$ cat src/rtl/acc_cpu_control.sv
// Multi-cycle control FSM for the 16-bit accumulator CPU: fetch, decode, execute,
// and an iterative-divider handshake with a timeout. halted and err are sticky.
module acc_cpu_control #(
  parameter int DIV_TIMEOUT = 200000
) (
  input  logic        clk,
  input  logic        Reset,
  input  logic [15:0] ir,
  input  logic        zflag,
  input  logic        mdr_zero,
  input  logic        div_done,
  output logic        pc_inc,
  output logic        pc_load,
  output logic        ir_ld,
  output logic        mar_sel,
  output logic        mar_ld,
  output logic        mdr_ld,
  output logic        mem_we,
  output logic        acc_ld,
  output logic [1:0]  alu_op,
  output logic        div_load,
  output logic        halted,
  output logic [1:0]  err
);
  localparam logic [3:0] S_F0    = 4'd0;
  localparam logic [3:0] S_F1    = 4'd1;
  localparam logic [3:0] S_F2    = 4'd2;
  localparam logic [3:0] S_DEC   = 4'd3;
  localparam logic [3:0] S_OA    = 4'd4;
  localparam logic [3:0] S_OR    = 4'd5;
  localparam logic [3:0] S_OW    = 4'd6;
  localparam logic [3:0] S_SA    = 4'd7;
  localparam logic [3:0] S_SW    = 4'd8;
  localparam logic [3:0] S_DCHK  = 4'd9;
  localparam logic [3:0] S_DST   = 4'd10;
  localparam logic [3:0] S_DWAIT = 4'd11;
  localparam logic [3:0] S_DWB   = 4'd12;
  localparam logic [3:0] S_HALT  = 4'd13;

  localparam logic [3:0] OP_NOP = 4'd0, OP_LOAD = 4'd1, OP_STORE = 4'd2, OP_ADD = 4'd3,
                         OP_SUB = 4'd4, OP_DIV  = 4'd5, OP_JMP   = 4'd6, OP_JZ  = 4'd7,
                         OP_HALT = 4'd8;

  localparam logic [1:0] ERR_NONE = 2'd0, ERR_DIV0 = 2'd1, ERR_TMO = 2'd2, ERR_ILL = 2'd3;
  localparam logic [17:0] TMO_LAST = 18'(DIV_TIMEOUT - 1);

  logic [3:0]  state, nxt;
  logic [17:0] cnt;
  logic [3:0]  op;
  logic        err_set;
  logic [1:0]  err_code;
  logic        unused_ir;

  assign op        = ir[15:12];
  assign unused_ir = ^ir[11:0];

  always_comb begin
    nxt      = state;
    pc_inc   = 1'b0;
    pc_load  = 1'b0;
    ir_ld    = 1'b0;
    mar_sel  = 1'b0;
    mar_ld   = 1'b0;
    mdr_ld   = 1'b0;
    mem_we   = 1'b0;
    acc_ld   = 1'b0;
    alu_op   = 2'd0;
    div_load = 1'b0;
    err_set  = 1'b0;
    err_code = ERR_NONE;
    case (state)
      S_F0:  begin mar_ld = 1'b1; nxt = S_F1; end
      S_F1:  begin mdr_ld = 1'b1; nxt = S_F2; end
      S_F2:  begin ir_ld = 1'b1; pc_inc = 1'b1; nxt = S_DEC; end
      S_DEC: begin
        case (op)
          OP_NOP:  nxt = S_F0;
          OP_JMP:  begin pc_load = 1'b1; nxt = S_F0; end
          OP_JZ:   begin pc_load = zflag; nxt = S_F0; end
          OP_HALT: nxt = S_HALT;
          OP_LOAD, OP_ADD, OP_SUB, OP_DIV: nxt = S_OA;
          OP_STORE: nxt = S_SA;
          default: begin err_set = 1'b1; err_code = ERR_ILL; nxt = S_HALT; end
        endcase
      end
      S_OA:  begin mar_sel = 1'b1; mar_ld = 1'b1; nxt = S_OR; end
      S_OR:  begin mdr_ld = 1'b1; nxt = (op == OP_DIV) ? S_DCHK : S_OW; end
      S_OW:  begin
        acc_ld = 1'b1;
        alu_op = (op == OP_ADD) ? 2'd1 : (op == OP_SUB) ? 2'd2 : 2'd0;
        nxt    = S_F0;
      end
      S_SA:  begin mar_sel = 1'b1; mar_ld = 1'b1; nxt = S_SW; end
      S_SW:  begin mem_we = 1'b1; nxt = S_F0; end
      // Zero divisor is caught before the divider is ever started.
      S_DCHK: begin
        if (mdr_zero) begin err_set = 1'b1; err_code = ERR_DIV0; nxt = S_HALT; end
        else nxt = S_DST;
      end
      S_DST: begin div_load = 1'b1; nxt = S_DWAIT; end
      S_DWAIT: begin
        if (div_done) nxt = S_DWB;
        else if (cnt == TMO_LAST) begin err_set = 1'b1; err_code = ERR_TMO; nxt = S_HALT; end
      end
      S_DWB:  begin acc_ld = 1'b1; alu_op = 2'd3; nxt = S_F0; end
      S_HALT: nxt = S_HALT;
      default: nxt = S_F0;
    endcase
    // Nothing may touch machine state while Reset is held.
    if (Reset) begin
      pc_inc   = 1'b0;
      pc_load  = 1'b0;
      ir_ld    = 1'b0;
      mar_sel  = 1'b0;
      mar_ld   = 1'b0;
      mdr_ld   = 1'b0;
      mem_we   = 1'b0;
      acc_ld   = 1'b0;
      alu_op   = 2'd0;
      div_load = 1'b0;
    end
  end

  always_ff @(posedge clk) begin
    if (Reset) begin
      state  <= S_F0;
      halted <= 1'b0;
      err    <= ERR_NONE;
      cnt    <= '0;
    end else begin
      state <= nxt;
      if (nxt == S_HALT) halted <= 1'b1;
      if (err_set && err == ERR_NONE) err <= err_code;
      if (state == S_DST) cnt <= '0;
      else if (state == S_DWAIT) cnt <= cnt + 18'd1;
    end
  end

  a_pc_excl: assert property (@(posedge clk) disable iff (Reset) !(pc_load && pc_inc));
endmodule

$ cat config.mk
export PLATFORM = asap7
export DESIGN_NAME = acc_cpu_control
export DESIGN_NICKNAME = d
export VERILOG_FILES = /design/src/rtl/acc_cpu_control.sv
export SDC_FILE = /design/constraint.sdc
export NUM_CORES = 1
export LEC_CHECK = 0
export ABC_AREA = 1
export BUFFER_PORTS_ARGS = -buffer_cell BUFx3_ASAP7_75t_R
export CAP_MARGIN = 20
export CORE_MARGIN = 2.5
export CORE_UTILIZATION = 24
export CORNER = TC
export DETAILED_ROUTE_END_ITERATION = 12
export PLACE_DENSITY = 0.55
export SLEW_MARGIN = 40
export SYNTH_ARGS = -nofsm -noshare
export SYNTH_HDL_FRONTEND = slang
export SYNTH_SLANG_ARGS = --single-unit
$ cat constraint.sdc
# times in ps, capacitances in fF
create_clock -name clk -period 591 [get_ports clk]
set_clock_uncertainty 10 [all_clocks]
set_input_delay 29.55 -clock clk [delete_from_list [all_inputs] [get_ports clk]]
set_output_delay 29.55 -clock clk [all_outputs]
set_load 0.5 [all_outputs]
$ cat asap7_excerpts/config.mk
# From asap7/config.mk (excerpt)
# The design's config.mk overrides what is set with ?=.
export DONT_USE_CELLS          = *x1p*_ASAP7* *xp*_ASAP7*
export DONT_USE_CELLS          += SDF* ICG*
export IO_PLACER_H             ?= M4
export IO_PLACER_V             ?= M5
export MIN_ROUTING_LAYER       ?= M2
export MIN_CLK_ROUTING_LAYER   ?= M4
export MAX_ROUTING_LAYER       ?= M7
$ cat asap7_excerpts/tech.lef
# From asap7/lef/asap7_tech_1x_201209.lef (excerpt)
LAYER M1
  TYPE ROUTING ;
  DIRECTION VERTICAL ;
  PITCH 0.036 ;
  WIDTH 0.018 ;
END M1
LAYER M2
  TYPE ROUTING ;
  DIRECTION HORIZONTAL ;
  WIDTH 0.018 ;
  PITCH 0.045 0.036 ;
END M2
LAYER M3
  TYPE ROUTING ;
  DIRECTION VERTICAL ;
  PITCH 0.036 ;
  WIDTH 0.018 ;
END M3
LAYER M4
  TYPE ROUTING ;
  DIRECTION HORIZONTAL ;
  PITCH 0.048 ;
  WIDTH 0.024 ;
END M4
LAYER M5
  TYPE ROUTING ;
  DIRECTION VERTICAL ;
  PITCH 0.048 ;
  WIDTH 0.024 ;
END M5
LAYER M6
  TYPE ROUTING ;
  DIRECTION HORIZONTAL ;
  PITCH 0.064 ;
  WIDTH 0.032 ;
END M6
LAYER M7
  TYPE ROUTING ;
  DIRECTION VERTICAL ;
  PITCH 0.064 ;
  WIDTH 0.032 ;
  TYPE ROUTING ;
  DIRECTION VERTICAL ;
END M7
# From asap7/lef/asap7sc7p5t_28_R_1x_220121a.lef (excerpt)
SITE asap7sc7p5t
  CLASS CORE ;
  SIZE 0.054 BY 0.270 ;
END asap7sc7p5t
$ cat asap7_excerpts/setRC.tcl
# From asap7/setRC.tcl (excerpt)
# Resistance in kohm and capacitance in fF, per um of wire. Final timing uses extracted values instead.
set_layer_rc -layer M2 -resistance 4.62311E-02 -capacitance 1.84542E-01
set_layer_rc -layer M3 -resistance 3.63251E-02 -capacitance 1.53955E-01
set_layer_rc -layer M4 -resistance 2.03083E-02 -capacitance 1.89434E-01
set_layer_rc -layer M5 -resistance 1.93005E-02 -capacitance 1.71593E-01
set_layer_rc -layer M6 -resistance 1.18619E-02 -capacitance 1.76146E-01
set_layer_rc -layer M7 -resistance 1.25311E-02 -capacitance 1.47030E-01
set_wire_rc -signal -resistance 3.23151E-02 -capacitance 1.73323E-01
set_wire_rc -clock -resistance 5.13971E-02 -capacitance 1.44549E-01
$ cat asap7_excerpts/cells.lib
/* An excerpt, not the whole library; the values are those that the flow read. It holds, for a
   selection of cell families, the type with the most instances after synthesis of run 1. Some cells
   of the worst setup path after layout of run 1 are included. Some of that path's arcs have their
   delay table, with only the index points near the path's slews and loads. Where several tables fit
   an arc's edges, the slowest sets its delay; tables that set no delay on this path are left out.
   Further tables are examples, with their first few index points only. Units and nominal
   conditions, the same in each file, are given once. Everything else is left out. */
/* asap7/lib/NLDM/asap7sc7p5t_INVBUF_RVT_TT_nldm_220122.lib.gz */
library (asap7sc7p5t_INVBUF_RVT_TT_nldm_211120) {
  delay_model : table_lookup;
  capacitive_load_unit (1,ff);
  leakage_power_unit : "1pW";
  time_unit : "1ps";
  voltage_unit : "1V";
  nom_temperature : 25;
  nom_voltage : 0.7;
  operating_conditions (PVT_0P7V_25C) {
    process : 1;
    temperature : 25;
    voltage : 0.7;
  }
  lu_table_template (delay_template_7x7_x1) {
    variable_1 : input_net_transition;
    variable_2 : total_output_net_capacitance;
  }
  cell (BUFx3_ASAP7_75t_R) {
    area : 0.08748;
    pin (Y) {
      direction : output;
      function : "A";
      timing () {
        related_pin : "A";
        timing_sense : positive_unate;
        timing_type : combinational;
        cell_rise (delay_template_7x7_x1) {
          index_1 ("5, 10, 20");
          index_2 ("1.44, 2.88, 5.76");
          values ( \
            "15.3359, 17.743, 21.9643", \
            "17.108, 19.5031, 23.7218", \
            "20.3993, 22.7706, 26.961" \
          );
        }
      }
    }
    pin (A) {
      direction : input;
      capacitance : 0.62959;
      rise_capacitance : 0.62959;
      fall_capacitance : 0.629566;
    }
  }
  cell (INVx1_ASAP7_75t_R) {
    area : 0.04374;
    leakage_power () {
      value : 51.1588;
    }
    pin (Y) {
      direction : output;
      function : "!A";
      timing () {
        related_pin : "A";
        timing_sense : negative_unate;
        timing_type : combinational;
        cell_fall (delay_template_7x7_x1) {
          index_1 ("20, 40, 80");
          index_2 ("0.72, 1.44, 2.88");
          values ( \
            "10.1061, 13.3743, 18.4017", \
            "13.269, 17.8226, 24.5832", \
            "17.3575, 23.7179, 33.1966" \
          );
        }
      }
    }
    pin (A) {
      direction : input;
      capacitance : 0.619928;
      rise_capacitance : 0.619928;
      fall_capacitance : 0.619647;
    }
  }
}
/* asap7/lib/NLDM/asap7sc7p5t_OA_RVT_TT_nldm_211120.lib.gz */
library (asap7sc7p5t_OA_RVT_TT_nldm_211120) {
  lu_table_template (delay_template_7x7_x1) {
    variable_1 : input_net_transition;
    variable_2 : total_output_net_capacitance;
  }
  cell (OA21x2_ASAP7_75t_R) {
    area : 0.10206;
    pin (Y) {
      direction : output;
      function : "(A1 * B) + (A2 * B)";
      timing () {
        related_pin : "B";
        timing_sense : positive_unate;
        timing_type : combinational;
        when : "(A1 * !A2)";
        cell_rise (delay_template_7x7_x1) {
          index_1 ("10, 20");
          index_2 ("1.44, 2.88");
          values ( \
            "22.9436, 26.6196", \
            "25.2324, 28.9025" \
          );
        }
      }
    }
    pin (A1) {
      direction : input;
      capacitance : 0.554684;
      rise_capacitance : 0.547145;
      fall_capacitance : 0.554684;
    }
    pin (A2) {
      direction : input;
      capacitance : 0.584891;
      rise_capacitance : 0.583924;
      fall_capacitance : 0.584891;
    }
    pin (B) {
      direction : input;
      capacitance : 0.572654;
      rise_capacitance : 0.572654;
      fall_capacitance : 0.565111;
    }
  }
}
/* asap7/lib/NLDM/asap7sc7p5t_SEQ_RVT_TT_nldm_220123.lib */
library (asap7sc7p5t_SEQ_RVT_TT_nldm_220123) {
  lu_table_template (delay_template_7x7) {
    variable_1 : input_net_transition;
    variable_2 : total_output_net_capacitance;
  }
  power_lut_template (passive_power_template_7x1) {
    variable_1 : input_transition_time;
  }
  cell (DFFHQNx1_ASAP7_75t_R) {
    area : 0.2916;
    leakage_power () {
      value : 229.737;
    }
    pin (QN) {
      direction : output;
      function : "IQN";
      timing () {
        related_pin : "CLK";
        timing_sense : non_unate;
        timing_type : rising_edge;
        cell_rise (delay_template_7x7) {
          index_1 ("40, 80");
          index_2 ("5.76, 11.52, 23.04");
          values ( \
            "83.3979, 107.046, 152.682", \
            "90.8352, 114.478, 160.117" \
          );
        }
      }
    }
    pin (CLK) {
      direction : input;
      capacitance : 0.474736;
      rise_capacitance : 0.474467;
      fall_capacitance : 0.474736;
      internal_power () {
        when : "(!D * !QN)";
        fall_power (passive_power_template_7x1) {
          index_1 ("5, 10");
          values ( \
            "0.573837, 0.570405" \
          );
        }
      }
    }
    pin (D) {
      direction : input;
      capacitance : 0.558822;
      rise_capacitance : 0.558822;
      fall_capacitance : 0.555706;
    }
    ff (IQN,IQNN) {
      clocked_on : "CLK";
      next_state : "!D";
    }
  }
}
/* asap7/lib/NLDM/asap7sc7p5t_SIMPLE_RVT_TT_nldm_211120.lib.gz */
library (asap7sc7p5t_SIMPLE_RVT_TT_nldm_211120) {
  lu_table_template (delay_template_7x7_x1) {
    variable_1 : input_net_transition;
    variable_2 : total_output_net_capacitance;
  }
  cell (AND3x1_ASAP7_75t_R) {
    area : 0.08748;
    leakage_power () {
      value : 100.76;
    }
    pin (Y) {
      direction : output;
      function : "(A * B * C)";
    }
    pin (A) {
      direction : input;
      capacitance : 0.589755;
      rise_capacitance : 0.589102;
      fall_capacitance : 0.589755;
    }
    pin (B) {
      direction : input;
      capacitance : 0.553015;
      rise_capacitance : 0.553015;
      fall_capacitance : 0.541101;
    }
    pin (C) {
      direction : input;
      capacitance : 0.55229;
      rise_capacitance : 0.55229;
      fall_capacitance : 0.539277;
    }
  }
  cell (NAND2x1_ASAP7_75t_R) {
    area : 0.08748;
    leakage_power () {
      value : 91.2355;
    }
    pin (Y) {
      direction : output;
      function : "(!A) + (!B)";
    }
    pin (A) {
      direction : input;
      capacitance : 0.990183;
      rise_capacitance : 0.990183;
      fall_capacitance : 0.953971;
    }
    pin (B) {
      direction : input;
      capacitance : 0.990331;
      rise_capacitance : 0.988843;
      fall_capacitance : 0.990331;
    }
  }
  cell (NOR2x1_ASAP7_75t_R) {
    area : 0.08748;
    leakage_power () {
      value : 82.0628;
    }
    pin (Y) {
      direction : output;
      function : "(!A * !B)";
      timing () {
        related_pin : "B";
        timing_sense : negative_unate;
        timing_type : combinational;
        cell_rise (delay_template_7x7_x1) {
          index_1 ("10, 20, 40");
          index_2 ("5.76, 11.52, 23.04");
          values ( \
            "29.6078, 52.0548, 96.8005", \
            "32.8967, 55.2697, 99.886", \
            "39.4473, 61.8779, 106.531" \
          );
        }
      }
    }
    pin (A) {
      direction : input;
      capacitance : 1.00136;
      rise_capacitance : 0.963743;
      fall_capacitance : 1.00136;
    }
    pin (B) {
      direction : input;
      capacitance : 1.01718;
      rise_capacitance : 1.01718;
      fall_capacitance : 1.01471;
    }
  }
}
Word-level counts from Yosys, hierarchy flattened:

Cells that the tools add are included.

* bits in registers: 25
* bits of input ports: 21
* logic and storage cells: 77
* output and inout bits: 14

* equality and inequality tests: 23
* muxes and demuxes: 37
* $add $sub $neg: 1
* reductions and logical operators: 12

Operators by type and width (number)
* $pmux 4 s11: 1
* $eq 4x3->1 const B: 8
* $eq 4x4->1 const B: 8
* $mux 1: 21
* $add 18x1->18 const B: 1
* $eq 18x18->1 const B: 1
* $eq 4x2->1 const B: 4
* $mux 2: 6
* $mux 4: 3
* $pmux 4 s3: 1
* $reduce_or 9->1: 1
* $eq 4x1->1 const B: 2
* $logic_not 4->1: 2
* $reduce_or 2->1: 4
* $pmux 2 s3: 1
* $reduce_or 3->1: 2
* $pmux 2 s2: 1
* $reduce_or 4->1: 1
* $mux 3: 1
* $pmux 1 s3: 1
* $logic_not 2->1: 1
* $pmux 1 s2: 1
* $logic_and 1x1->1: 1

Logic depth before layout (Yosys ltp):

Gate-level depths: netlist of run 1.

* depth after elaboration: 5
* gate-level depth with buffers: 10
* mapped depth without buffers: 10

Least setup slack after synthesis of run 1:

No wires, ideal clock.

* path kind: flip-flop to flip-flop
* start: register state[1]
* end: register cnt[8]
* stages on the path, launching flop included: 10
* library setup time: 20.1 ps
* clock period less this slack: 296.3 ps
* slack: 294.7 ps
* data required time: 560.9 ps
* arrival: 266.2 ps
* path buffers: 0
* cells stage by stage: DFFHQNx1 -> NOR2x2 -> NAND2x2 -> NOR2x2 -> NAND2x2 -> NOR2x2 -> NAND2x2 -> INVx3 -> NAND2x1 -> AND3x2

* longest elaborated chain between the ends: 2
* elaborated cells between the ends (all ways): 3
* classes of those cells: eq/ne (2); reduce/logical (1)

RTL lines
* from (decl): RTL line 47 `logic [3:0] state, nxt;`
* from (signal assigned): RTL line 131 `state <= nxt;`
* $eq 4x4->1: RTL line 134 `if (state == S_DST) cnt <= '0;`
* $reduce_or 2->1 (no source line)
* to (signal assigned): RTL line 135 `else if (state == S_DWAIT) cnt <= cnt + 18'd1;`
* to (decl): RTL line 48 `logic [17:0] cnt;`

Parallel ways exist; a longest one is shown, timed or not.
A chain may end at the register's enable or synchronous reset.

Final worst setup path of run 1:

* start: register state[3]
* end: output alu_op[0]

* longest elaborated chain between the ends: 3
* elaborated cells between the ends (all ways): 4
* classes of those cells: eq/ne (2); mux (2)

RTL lines
* $eq 4x4->1 or $eq 4x3->1 (tied branches): RTL line 71 `case (state)`
* $pmux 2 s2 *: RTL line 71
* $mux 2 *: RTL line 110 `if (Reset) begin`
* to (decl): RTL line 20 `output logic [1:0] alu_op,`

Mark *: on every way between the ends. The rest lies on a longest branch, timed or not.

Cells and area after synthesis of run 1, for the excerpt's cell types:

Instances and area
* INVx1: number 35, total area 1.531 µm²
* NAND2x1: number 32, total area 2.799 µm²
* NOR2x1: number 29, total area 2.537 µm²
* DFFHQNx1: number 25, total area 7.290 µm²
* AND3x1: number 17, total area 1.487 µm²
* OA21x2: number 5, total area 0.510 µm²
* types not in the excerpt (23): number 76, total area 8.865 µm²
* all cells: number 219, total area 25.019 µm²

Cell delays on the worst setup path of the routed design of run 1:

With extracted wires. A load is pins plus wire; the timer also models wire resistance, so a delay can differ from the table's value at that load.

* path kind: flip-flop to output port
* launch clock arrival: 51.6 ps

Arc by arc
* DFFHQNx1: timing arc CLK->QN, transitions rise->rise, input wire delay 0.0 ps, input slew 46.2 ps, output load 6.95 fF, arc delay 89.1 ps, output arrival 140.7 ps
* INVx1: timing arc A->Y, transitions rise->fall, input wire delay 0.3 ps, input slew 73.1 ps, output load 2.27 fF, arc delay 27.8 ps, output arrival 168.8 ps
* NOR2x1: timing arc B->Y, transitions fall->rise, input wire delay 0.1 ps, input slew 32.5 ps, output load 6.33 fF, arc delay 38.8 ps, output arrival 207.7 ps
* AND3x1: timing arc A->Y, transitions rise->rise, input wire delay 0.5 ps, input slew 64.0 ps, output load 0.74 fF, arc delay 35.0 ps, output arrival 243.2 ps
* OA21x2: timing arc A1->Y, transitions rise->rise, input wire delay 0.1 ps, input slew 14.0 ps, output load 1.88 fF, arc delay 24.9 ps, output arrival 268.2 ps
* OA21x2: timing arc B->Y, transitions rise->rise, input wire delay 0.1 ps, input slew 15.2 ps, output load 0.66 fF, arc delay 22.1 ps, output arrival 290.5 ps
* BUFx3: timing arc A->Y, transitions rise->rise, input wire delay 0.0 ps, input slew 8.8 ps, output load 0.84 fF, arc delay 15.7 ps, output arrival 306.2 ps

* arrival: 306.3 ps
* data required time: 551.5 ps
* slack: 245.2 ps

==> summary.txt, run 1 <==
FLOORPLAN
--------------------------------------------------------------------------------------
Initial Util ............................................................        0.247
Placeable Area ..........................................................      101 µm²
Die span in x ...........................................................      15.2 µm
Num ports ...............................................................           35
Total die area ..........................................................      231 µm²
Die Y ...................................................................      15.2 µm
Std cell rows ...........................................................           37

DETAILED ROUTING
--------------------------------------------------------------------------------------
Average wire per cell in the routed design ..............................      1.42 µm
Length of the first detailed-routing pass in iterations .................            2
Iteration-0 DRC Markers .................................................            7
Post-DRT Antenna Nets ...................................................            0
Number of vias per cell after detailed routing ..........................         5.32
Final Routed Wirelength .................................................       448 µm
Via count of the routed design ..........................................         1682
DRC viols ...............................................................            0

POWER
--------------------------------------------------------------------------------------
Leakage power ...........................................................      25.5 nW
Logic gate share of total power .........................................        0.351
Design Power ............................................................       152 µW
P per Cell Area .........................................................  5170 nW/µm²
Register share of total power ...........................................        0.397
Proportion of power drawn by the clock network ..........................        0.251
Internal ................................................................      97.7 µW
Maximum vdd ir drop .....................................................      1.72 mV
Switch Pwr ..............................................................      54.2 µW
Sw Ratio ................................................................        0.357

PLACEMENT
--------------------------------------------------------------------------------------
HPWL after detailed placement ...........................................       371 µm
I/O Buffers .............................................................           22
Global placement routability congestion .................................        0.483
# placed instances ......................................................          310

WORST SETUP PATH
--------------------------------------------------------------------------------------
Critical-path maximum fanout ............................................            7
FF-to-FF Start .......................................................... state[3]$_SDFF_PP0_
Category of the worst setup path capture point ..........................  output port
CP Cell Sequence ........................................................ INVx1 > NOR2x1 > AND3x1 > OA21x2 > OA21x2 > BUFx3
Reg2Reg Depth ...........................................................            9
Critical path buffers and inverters .....................................            2
Destination of the worst register-to-register timing path ............... cnt[10]$_SDFFE_PP0P_
Largest stage delay on the critical path ................................        89 ps
CP delay by family, top .................................................   flip-flops
Worst-path cell with the longest stage delay ............................ DFFHQNx1_ASAP7_75t_R
Arrival time of the worst setup path ....................................       306 ps
CP Launch Type ..........................................................         flop
Worst setup path class .................................................. flop to output port
Most used cell along the critical path .................................. OA21x2_ASAP7_75t_R
Data required time of the critical path .................................       551 ps
FF-to-FF setup slack ....................................................       266 ps

GLOBAL ROUTING
--------------------------------------------------------------------------------------
Vias in the first global route ..........................................         1620
Overall Global Routing Usage ............................................       0.0243
Gr ovfl total ...........................................................            0
Global-route wire length before repair ..................................       750 µm
Pin count of the biggest net entering global routing ....................           16

CLOCK NETWORK
--------------------------------------------------------------------------------------
CTS Sinks ...............................................................           25
Maximum level of the CTS H-tree .........................................            1
Maximum number of buffers from clock root to sink .......................            2
Clk pin slew, worst setup/hold paths ....................................        46 ps
Clk root buf ............................................................ BUFx2_ASAP7_75t_R
Setup bufs post-CTS .....................................................            0
Clock latency on the worst-skew pair ....................................        52 ps
CTS tree ................................................................         done
Number of buffers added by the clock tree synthesis step ................            3

STA
--------------------------------------------------------------------------------------
Highest achievable clock rate ...........................................     2890 MHz
Transition time of the tightest slew-check pin ..........................       118 ps
Fraction of the cycle the final worst path needs ........................        0.585
Min Clock Period, post-route ............................................       346 ps
Count of pins over their slew limit .....................................            0
Setup TNS ...............................................................         0 ps
# setup viols final .....................................................            0
RSZ-0062 raised after global routing ....................................           no
Relative slew slack .....................................................        0.632
Count of final hold-check violations ....................................            0

RUN STATUS
--------------------------------------------------------------------------------------
Result of the run ....................................................... complete, no violations

LOGIC SYNTHESIS
--------------------------------------------------------------------------------------
Synth Warn # ............................................................            1
Number of distinct standard cells referenced by the synthesized netlist .           29
Synthesized Nets ........................................................          240
Synthesized instance count ..............................................          219
Post-synthesis register bit count .......................................           25
Avg Cell Area, Syn ......................................................    0.114 µm²
Part of the Yosys area used for sequential elements .....................        0.291
Area share of the largest cell type after synthesis .....................        0.291
Post-synthesis instance area ............................................     25.0 µm²
Post-synthesis cell type with the largest combined area ................. DFFHQNx1_ASAP7_75t_R
Top cells by area in the synthesized netlist ............................ DFFHQNx1_ASAP7_75t_R, NAND2x1_ASAP7_75t_R, NOR2x1_ASAP7_75t_R
Most used flip-flop cell after synthesis ................................ DFFHQNx1_ASAP7_75t_R
Top cells by count, synth ............................................... INVx1_ASAP7_75t_R, NAND2x1_ASAP7_75t_R, NOR2x1_ASAP7_75t_R
Count leader, synth ..................................................... INVx1_ASAP7_75t_R
Async S/R FF share, synth ...............................................            0

CELLS AND AREA
--------------------------------------------------------------------------------------
Ant diodes ..............................................................            0
Synth-to-Final Area Change ..............................................        17.5%
Final cell utilization of the core ......................................        0.290
Fraction of final layout cells sized beyond drive strength 1 ............        0.252
Net count of the finished layout ........................................          264
Non-Filler Instances ....................................................          316

WORST HOLD PATH
--------------------------------------------------------------------------------------
Min-Delay Path Class .................................................... input pin to flop
Hold Crit Depth .........................................................            4
HP Start ................................................................     div_done
Worst hold path endpoint ................................................ state[0]$_SDFF_PP0_

JOB
--------------------------------------------------------------------------------------
Count of max-cap constraint violations ..................................            0

[power groups by stage]
stage / clock (mW) / sequential (mW) / combinational, mW
3_3_place_gp: 0 / 0.0628 / 0.0537
5_1_grt: 0.0405 / 0.0607 / 0.0569
4_1_cts: 0.0391 / 0.0604 / 0.0542
2_1_floorplan: 0 / 0.0619 / 0.0444
3_5_place_dp: 0 / 0.0628 / 0.0537
6_report: 0.0382 / 0.0604 / 0.0533
[state kept, by name, summed over array words and instances (netlist names)]
name	cells
cnt	18
err	2
halted	1
state	4
[routing by layer]
metal  GRT usage  vias to the layer above  routed length, µm
M1             -                      738                  -
M4       0.00801                        8                 25
M3        0.0464                       44                205
M6             0                        0                  0
M2        0.0567                      892                207
M7             0                        -                  0
M5       0.00677                        0                  9
[cell usage in the layout (no fill, tap or decap), types with 6 or more instances in the layout]
cell / netlist / final
INVx1_ASAP7_75t_R: 35 / 35
NAND2x1_ASAP7_75t_R: 32 / 32
NOR2x1_ASAP7_75t_R: 29 / 29
DFFHQNx1_ASAP7_75t_R: 25 / 25
BUFx3_ASAP7_75t_R: 0 / 22
AND3x1_ASAP7_75t_R: 17 / 17
AOI21x1_ASAP7_75t_R: 11 / 11
AND2x2_ASAP7_75t_R: 10 / 10
OAI21x1_ASAP7_75t_R: 10 / 10
AO21x1_ASAP7_75t_R: 8 / 8
NOR2x2_ASAP7_75t_R: 6 / 6
NAND3x1_ASAP7_75t_R: 6 / 6
[worst max path at each step]
| stage | cells after the start | to | from |
|---|---|---|---|
| after floorplan | 9 | cnt[8]$_SDFFE_PP0P_ | state[1]$_SDFF_PP0_ |
| after global placement | 9 | cnt[8]$_SDFFE_PP0P_ | state[3]$_SDFF_PP0_ |
| after detailed placement | 9 | cnt[8]$_SDFFE_PP0P_ | state[3]$_SDFF_PP0_ |
| after CTS | 6 | alu_op[0] | state[3]$_SDFF_PP0_ |
| after global routing | 6 | alu_op[0] | state[3]$_SDFF_PP0_ |
| final | 6 | alu_op[0] | state[3]$_SDFF_PP0_ |
[worst register-to-register path, stage delays in order (launching register included)]
cell	delay, ps
DFFHQNx1_ASAP7_75t_R	89
NOR2x2_ASAP7_75t_R	36
NAND2x2_ASAP7_75t_R	34
NOR2x2_ASAP7_75t_R	23
NAND2x2_ASAP7_75t_R	22
NOR2x2_ASAP7_75t_R	20
NAND2x2_ASAP7_75t_R	28
NOR2x2_ASAP7_75t_R	21
NOR2x1_ASAP7_75t_R	15
AND2x4_ASAP7_75t_R	20
[cell families after synthesis]
logic type / Yosys count / synth area share
AO/OA/AOI/OAI: 39 / 0.175
buffers and inverters: 42 / 0.0868
flip-flops: 25 / 0.291
AND/OR/NAND/NOR: 113 / 0.446
[repair_timing]
item / in CTS / in global routing
hold buffers: 2 / 0
gates resized for setup: 0 / 0
hold endpoints to repair: 5 / 0
[per-stage QoR]
stage / cell area, µm² / hold slack (ps) / worst slack (ps)
after floorplan: 25.0 / 42.0 / 295
after global placement: 28.6 / 43.2 / 269
after detailed placement: 28.6 / 44.1 / 268
after CTS: 29.4 / 8.13 / 242
after global routing: 29.4 / 6.56 / 228
final: 29.4 / 9.13 / 245
[area by class of cell]
| type | instances | area, µm² |
|---|---|---|
| clock buffer | 4 | 0.656 |
| fill | 482 | 72.0 |
| inverter | 37 | 1.66 |
| multi-input combinational | 152 | 15.6 |
| sequential | 25 | 7.29 |
| tap | 74 | 2.16 |
| timing repair buffer | 24 | 2.07 |
(Power assumes the default switching activity.)
==> run 2, diff against run 1 <==
- ABC_AREA: 1 -> 0
- PLACE_DENSITY: 0.55 -> 0.57
- clock period: 591 -> 280 ps (I/O delays scaled with it)
==> run 2 against run 1 <==
The flow now finishes with violations (negative setup slack); synthesized area down 13%; worst hold slack worse by 6.8 ps; global-route usage up 0.28 points; combinational power up 28%; sequential cell count unchanged; die area down 8.9%; total power up 48%; core utilization up 4.7 points; first-iteration DRC count rose to 14 times the previous value; routed wire length up 3.1%.
==> summary.txt, run 2 <==
CELLS AND AREA
--------------------------------------------------------------------------------------
Fraction of final layout cells sized beyond drive strength 1 ............        0.444
Flip-flop count of the largest register after layout ....................           18
Ant diodes ..............................................................            0
Top library cells by usage in the layout, fill and taps aside ........... BUFx3_ASAP7_75t_R, DFFHQNx1_ASAP7_75t_R, AND3x1_ASAP7_75t_R, INVx1_ASAP7_75t_R, OR3x1_ASAP7_75t_R
Leading registers by flop count ......................................... cnt: 18 flops, state: 4 flops, err: 2 flops
Net count of the finished layout ........................................          265
Final cell utilization of the core ......................................        0.337
Synth-to-Final Area Change ..............................................        34.6%
Most common library cell in the layout ignoring fill and taps ........... BUFx3_ASAP7_75t_R
Total non-filler cell area in the finished layout .......................     29.2 µm²
Register ranked first by flip-flop count ................................          cnt
Non-Filler Instances ....................................................          311

CLOCK NETWORK
--------------------------------------------------------------------------------------
Clock latency on the worst-skew pair ....................................        50 ps
Maximum level of the CTS H-tree .........................................            1
CTS Sinks ...............................................................           25
Clk pin slew, worst setup/hold paths ....................................        41 ps
CTS tree ................................................................         done
Number of buffers added by the clock tree synthesis step ................            3
Clk root buf ............................................................ BUFx2_ASAP7_75t_R
Maximum number of buffers from clock root to sink .......................            2

STA
--------------------------------------------------------------------------------------
Relative slew slack .....................................................        0.837
Highest achievable clock rate ...........................................     3120 MHz
Fraction of the cycle the final worst path needs ........................         1.14
RSZ-0062 raised after global routing ....................................          yes
# setup viols final .....................................................           14
Min Clock Period, post-route ............................................       320 ps
Count of pins over their slew limit .....................................            0
Final worst slack .......................................................     -40.4 ps
Count of final hold-check violations ....................................            0
Transition time of the tightest slew-check pin ..........................      52.2 ps
Setup TNS ...............................................................      -273 ps

FLOORPLAN
--------------------------------------------------------------------------------------
Die span in x ...........................................................      14.5 µm
Die Y ...................................................................      14.5 µm
Std cell rows ...........................................................           34
Num ports ...............................................................           35
Total die area ..........................................................      211 µm²
Placeable Area ..........................................................     86.8 µm²
Initial Util ............................................................        0.250

RUN STATUS
--------------------------------------------------------------------------------------
Result of the run ....................................................... finished, violations left
Violations in the final reports ......................................... negative setup slack

LOGIC SYNTHESIS
--------------------------------------------------------------------------------------
Post-synthesis register bit count .......................................           25
Most used flip-flop cell after synthesis ................................ DFFHQNx1_ASAP7_75t_R
Avg Cell Area, Syn ......................................................    0.119 µm²
Async S/R FF share, synth ...............................................            0
Top cells by count, synth ............................................... DFFHQNx1_ASAP7_75t_R, INVx1_ASAP7_75t_R, AND3x1_ASAP7_75t_R
Post-synthesis instance area ............................................     21.7 µm²
Synthesized Nets ........................................................          203
Synthesized instance count ..............................................          182
Number of distinct standard cells referenced by the synthesized netlist .           26
Top cells by area in the synthesized netlist ............................ DFFHQNx1_ASAP7_75t_R, AND3x1_ASAP7_75t_R, OR3x1_ASAP7_75t_R
Area share of the largest cell type after synthesis .....................        0.336
Post-synthesis cell type with the largest combined area ................. DFFHQNx1_ASAP7_75t_R
Synth Warn # ............................................................            1
Part of the Yosys area used for sequential elements .....................        0.336
Count leader, synth ..................................................... DFFHQNx1_ASAP7_75t_R

POWER
--------------------------------------------------------------------------------------
Leakage power ...........................................................      32.1 nW
Maximum vdd ir drop .....................................................      2.31 mV
P per Cell Area .........................................................  7710 nW/µm²

WORST SETUP PATH
--------------------------------------------------------------------------------------
CP Cell Sequence ........................................................ OR4x1 > OR5x1 > BUFx3 > BUFx6f > OR3x1 > OR2x2 > XOR2x2 > AND2x2
Largest stage delay on the critical path ................................        60 ps
Worst setup path class .................................................. flop to flop
Data required time of the critical path .................................       310 ps
Arrival time of the worst setup path ....................................       351 ps
Worst-path cell with the longest stage delay ............................ DFFHQNx1_ASAP7_75t_R
CP delay by family, top ................................................. simple AND/OR/NAND/NOR gates
CP Launch Type ..........................................................         flop
Critical-path maximum fanout ............................................            3
Critical path buffers and inverters .....................................            2
Category of the worst setup path capture point ..........................         flop

GLOBAL ROUTING
--------------------------------------------------------------------------------------
Pin count of the biggest net entering global routing ....................           19
Gr ovfl total ...........................................................            0
Vias in the first global route ..........................................         1635
Overall Global Routing Usage ............................................       0.0271
Global-route wire length before repair ..................................       765 µm

PLACEMENT
--------------------------------------------------------------------------------------
I/O Buffers .............................................................           22
Standard cell area after detailed placement .............................     27.8 µm²
HPWL after detailed placement ...........................................       373 µm
# placed instances ......................................................          295
Global placement routability congestion .................................        0.563

DETAILED ROUTING
--------------------------------------------------------------------------------------
Detail Route M3 WL ......................................................       199 µm
Post-DRT Antenna Nets ...................................................            0
Via count of the routed design ..........................................         1775
Length of the first detailed-routing pass in iterations .................            4
Routed length on M4 .....................................................        24 µm
Number of vias per cell after detailed routing ..........................         5.71
Average wire per cell in the routed design ..............................      1.49 µm
Final Routed Wirelength .................................................       462 µm
Iteration-0 DRC Markers .................................................           99
DRC viols ...............................................................            0
M2 routed wirelength after detailed routing .............................       217 µm

WORST HOLD PATH
--------------------------------------------------------------------------------------
Min-Delay Path Class .................................................... input pin to flop

JOB
--------------------------------------------------------------------------------------
Count of max-cap constraint violations ..................................            0

run 2: changes by cell type in the layout (fill, tap and decap cells not counted), sizes merged, moves of 7 or more:
cell	change
AND4	+10
BUF	+42
NAND2	-22
OR3	+13
INV	-17
NOR2	-28
AOI21	-7
run 2: layout make-up:
class | instances | area [µm²]
Fill cell | 436 | 57.5
Multi-Input combinational cell | 128 | 12.9
Sequential cell | 25 | 7.29
Timing Repair Buffer | 66 | 5.88
Tap cell | 68 | 1.98
Inverter | 20 | 0.904
Clock buffer | 4 | 0.292
run 2: cell families (layout without fill, tap and decap cells):
logic type | count (synthesis) | in the layout | share of synthesized area
AO/OA/AOI/OAI | 29 | 29 | 0.146
XOR/XNOR | 6 | 6 | 0.0443
buffers and inverters | 29 | 90 | 0.0745
flip-flops | 25 | 25 | 0.336
AND/OR/NAND/NOR | 93 | 93 | 0.399
run 2: worst paths after layout:
kind / from / endpoint / slack (ps) / cells past startpoint
max: cnt[1]$_SDFFE_PP0P_ / cnt[7]$_SDFFE_PP0P_ / -40 / 8
min: Reset / state[1]$_SDFF_PP0_ / 2 / 4
max reg2reg: cnt[1]$_SDFFE_PP0P_ / cnt[7]$_SDFFE_PP0P_ / -40 / 8
min reg2reg: halted$_SDFFE_PP0P_ / halted$_SDFFE_PP0P_ / 53 / 2
run 2: routing by layer:
metal  share of wire  track usage  up-vias
M1                 -            -      756
M2              0.47       0.0679      926
M3              0.43       0.0478       74
M4             0.052      0.00673       19
M5             0.043      0.00933        0
M6                 0            0        0
M7                 0            0        -
run 2: power by group:
part           leakage (nW)  total, mW  switching, mW  internal [mW]
sequential             5.49      0.112        0.00178          0.110
clock                 0.273     0.0452         0.0306         0.0146
combinational          26.4     0.0681         0.0359         0.0321
run 2: metrics by stage:
step                hold WS (ps)  total power [mW]  setup slack, ps
floorplan                   14.2             0.164            -60.2
global route                1.31             0.233            -49.1
detailed placement          26.4             0.184            -42.7
CTS                         1.55             0.226            -46.0
global placement            27.2             0.184            -37.2
finish                      2.34             0.225            -40.4
run 2: what timing repair did:
| item | in CTS | in global routing |
|---|---|---|
| endpoints found under the hold margin | 6 | 0 |
| setup buffers | 3 | 5 |
| pin swaps | 5 | 9 |
| gates resized for setup | 4 | 1 |
| setup endpoints to repair | 14 | 22 |
| hold buffers | 5 | 0 |
run 2: worst reg2reg max path: stages (launching register included):
cell	delay [ps]
DFFHQNx1_ASAP7_75t_R	60
OR4x1_ASAP7_75t_R	43
OR5x1_ASAP7_75t_R	47
BUFx3_ASAP7_75t_R	26
BUFx6f_ASAP7_75t_R	17
OR3x1_ASAP7_75t_R	31
OR2x2_ASAP7_75t_R	26
XOR2x2_ASAP7_75t_R	33
AND2x2_ASAP7_75t_R	19
==> run 3, diff against run 2 <==
- CELL_PAD_IN_SITES_DETAIL_PLACEMENT: not set -> 1
- CELL_PAD_IN_SITES_GLOBAL_PLACEMENT: not set -> 1
- PLACE_DENSITY: 0.57 -> 0.66
==> run 3 against run 2 <==
The flow still finishes with violations (negative setup slack); via count down 0.51%; setup slack better by 7.0 ps; total power grew 0.68%; routed wire length increased by 6.9%; combinational power up 2%; die area stayed put; critical endpoint is now cnt[11]$_SDFFE_PP0P_; largest power group unchanged.
==> summary.txt, run 3 (same netlist as run 2, synthesis figures left out) <==
RUN STATUS
----------------------------------------------------------------------------
Result of the run ............................................. finished, violations left
Violations in the final reports ............................... negative setup slack

WORST SETUP PATH
----------------------------------------------------------------------------
Category of the worst setup path capture point ................         flop
Data required time of the critical path .......................       313 ps
Start point of the critical path .............................. cnt[1]$_SDFFE_PP0P_
CP Launch Type ................................................         flop
FF-to-FF Start ................................................ cnt[1]$_SDFFE_PP0P_
Arrival time of the worst setup path ..........................       347 ps
Worst setup path class ........................................ flop to flop
Critical-path maximum fanout ..................................            3

GLOBAL ROUTING
----------------------------------------------------------------------------
Gr ovfl total .................................................            0
Global-route wire length before repair ........................       824 µm
Pin count of the biggest net entering global routing ..........           19
Overall Global Routing Usage ..................................       0.0291
Vias in the first global route ................................         1800

STA
----------------------------------------------------------------------------
Relative slew slack ...........................................        0.846
Highest achievable clock rate .................................     3190 MHz
Setup TNS .....................................................      -335 ps
Transition time of the tightest slew-check pin ................      49.1 ps
Count of final hold-check violations ..........................            0
Fraction of the cycle the final worst path needs ..............         1.12
RSZ-0062 raised after global routing ..........................          yes
Min Clock Period, post-route ..................................       313 ps
# setup viols final ...........................................           18
Final worst slack .............................................     -33.4 ps
Count of pins over their slew limit ...........................            0
Worst hold slack across all endpoints .........................      4.33 ps

CELLS AND AREA
----------------------------------------------------------------------------
Number of fillers in the final layout .........................          525
Non-Filler Instances ..........................................          310
Final cell utilization of the core ............................        0.336
Most common library cell in the layout ignoring fill and taps . BUFx3_ASAP7_75t_R
Net count of the finished layout ..............................          264
Register ranked first by flip-flop count ......................          cnt
Ant diodes ....................................................            0
Fraction of final layout cells sized beyond drive strength 1 ..        0.446
Leading registers by flop count ............................... cnt: 18 flops, state: 4 flops, err: 2 flops
Synth-to-Final Area Change ....................................        34.0%
Top library cells by usage in the layout, fill and taps aside . BUFx3_ASAP7_75t_R, DFFHQNx1_ASAP7_75t_R, AND3x1_ASAP7_75t_R, INVx1_ASAP7_75t_R, OR3x1_ASAP7_75t_R
Flip-flop count of the largest register after layout ..........           18

CLOCK NETWORK
----------------------------------------------------------------------------
CTS Sinks .....................................................           25
Maximum number of buffers from clock root to sink .............            2
Clk root buf .................................................. BUFx2_ASAP7_75t_R
Maximum level of the CTS H-tree ...............................            1
Number of buffers added by the clock tree synthesis step ......            3
Clock latency on the worst-skew pair ..........................        50 ps
Clk pin slew, worst setup/hold paths ..........................        41 ps
CTS tree ......................................................         done

WORST HOLD PATH
----------------------------------------------------------------------------
Min-Delay Path Class .......................................... input pin to flop
HP Start ......................................................        Reset

POWER
----------------------------------------------------------------------------
Maximum vdd ir drop ...........................................      2.14 mV
Sw Ratio ......................................................        0.303
P per Cell Area ...............................................  7790 nW/µm²
Leakage power .................................................      31.4 nW
Proportion of power drawn by the clock network ................        0.200
Switch Pwr ....................................................      68.8 µW
Register share of total power .................................        0.493
Logic gate share of total power ...............................        0.307
Internal ......................................................       158 µW

FLOORPLAN
----------------------------------------------------------------------------
Total die area ................................................      211 µm²
Initial Util ..................................................        0.250
Die Y .........................................................      14.5 µm
Placeable Area ................................................     86.8 µm²
Die span in x .................................................      14.5 µm
Num ports .....................................................           35
Std cell rows .................................................           34

DETAILED ROUTING
----------------------------------------------------------------------------
Routed length on M4 ...........................................        14 µm
Detail Route M3 WL ............................................       232 µm
DRC viols .....................................................            0
Average wire per cell in the routed design ....................      1.59 µm
Number of vias per cell after detailed routing ................         5.70
Topmost layer with routed signal wires ........................           M5
Final Routed Wirelength .......................................       494 µm
M2 routed wirelength after detailed routing ...................       225 µm
Iteration-0 DRC Markers .......................................           35
Length of the first detailed-routing pass in iterations .......            2
Via count of the routed design ................................         1766
Post-DRT Antenna Nets .........................................            0

PLACEMENT
----------------------------------------------------------------------------
I/O Buffers ...................................................           22
Setup Slack @ Placement .......................................     -42.7 ps
# placed instances ............................................          293
HPWL after detailed placement .................................       399 µm
Global placement routability congestion .......................        0.539

JOB
----------------------------------------------------------------------------
Count of max-cap constraint violations ........................            0

## run 3: worst max-delay path: stages (launching register included)
cell and delay, ps:
DFFHQNx1_ASAP7_75t_R 61, OR4x1_ASAP7_75t_R 45, OR5x1_ASAP7_75t_R 48, BUFx3_ASAP7_75t_R 25, OR2x6_ASAP7_75t_R 26, OR4x1_ASAP7_75t_R 38, XOR2x2_ASAP7_75t_R 35, AND2x2_ASAP7_75t_R 19
## run 3: layout make-up
cell class / count / area (µm²) / area share
Sequential cell: 25 / 7.29 / 0.250
Multi-Input combinational cell: 128 / 12.9 / 0.445
Timing Repair Buffer: 65 / 5.70 / 0.196
Tap cell: 68 / 1.98 / 0.0681
Inverter: 20 / 0.904 / 0.0310
Clock buffer: 4 / 0.292 / 0.0100
## run 3: layer usage
layer	track usage	vias to the layer above
M7	0	-
M6	0	0
M5	0.0107	0
M4	0.00617	17
M3	0.0567	40
M2	0.0673	955
M1	-	754
## run 3: worst paths after layout
path                     endpoint  slack [ps]  cells past startpoint
min           state[0]$_SDFF_PP0_           4                      4
max          cnt[11]$_SDFFE_PP0P_         -33                      7
max reg2reg  cnt[11]$_SDFFE_PP0P_         -33                      7
min reg2reg   halted$_SDFFE_PP0P_          53                      2
## run 3: power by group through the flow
stage | Clock, mW | Sequential [mW] | Combinational (mW)
floorplan | 0 | 0.117 | 0.0462
global placement | 0 | 0.117 | 0.0672
detailed placement | 0 | 0.117 | 0.0675
CTS | 0.0471 | 0.112 | 0.0704
global route | 0.0497 | 0.112 | 0.0741
finish | 0.0454 | 0.112 | 0.0696
## run 3: what timing repair did
item	CTS	global route
pin swaps	13	10
hold buffers	7	0
endpoints found under the hold margin	5	0
setup endpoints to repair	19	22
resized for setup	2	2
setup buffers	5	2
## run 3: stage by stage
stage	area, µm²	total power [mW]
floorplan	21.8	0.164
global placement	27.6	0.184
detailed placement	27.6	0.184
CTS	29.0	0.229
global route	29.1	0.236
finish	29.1	0.227
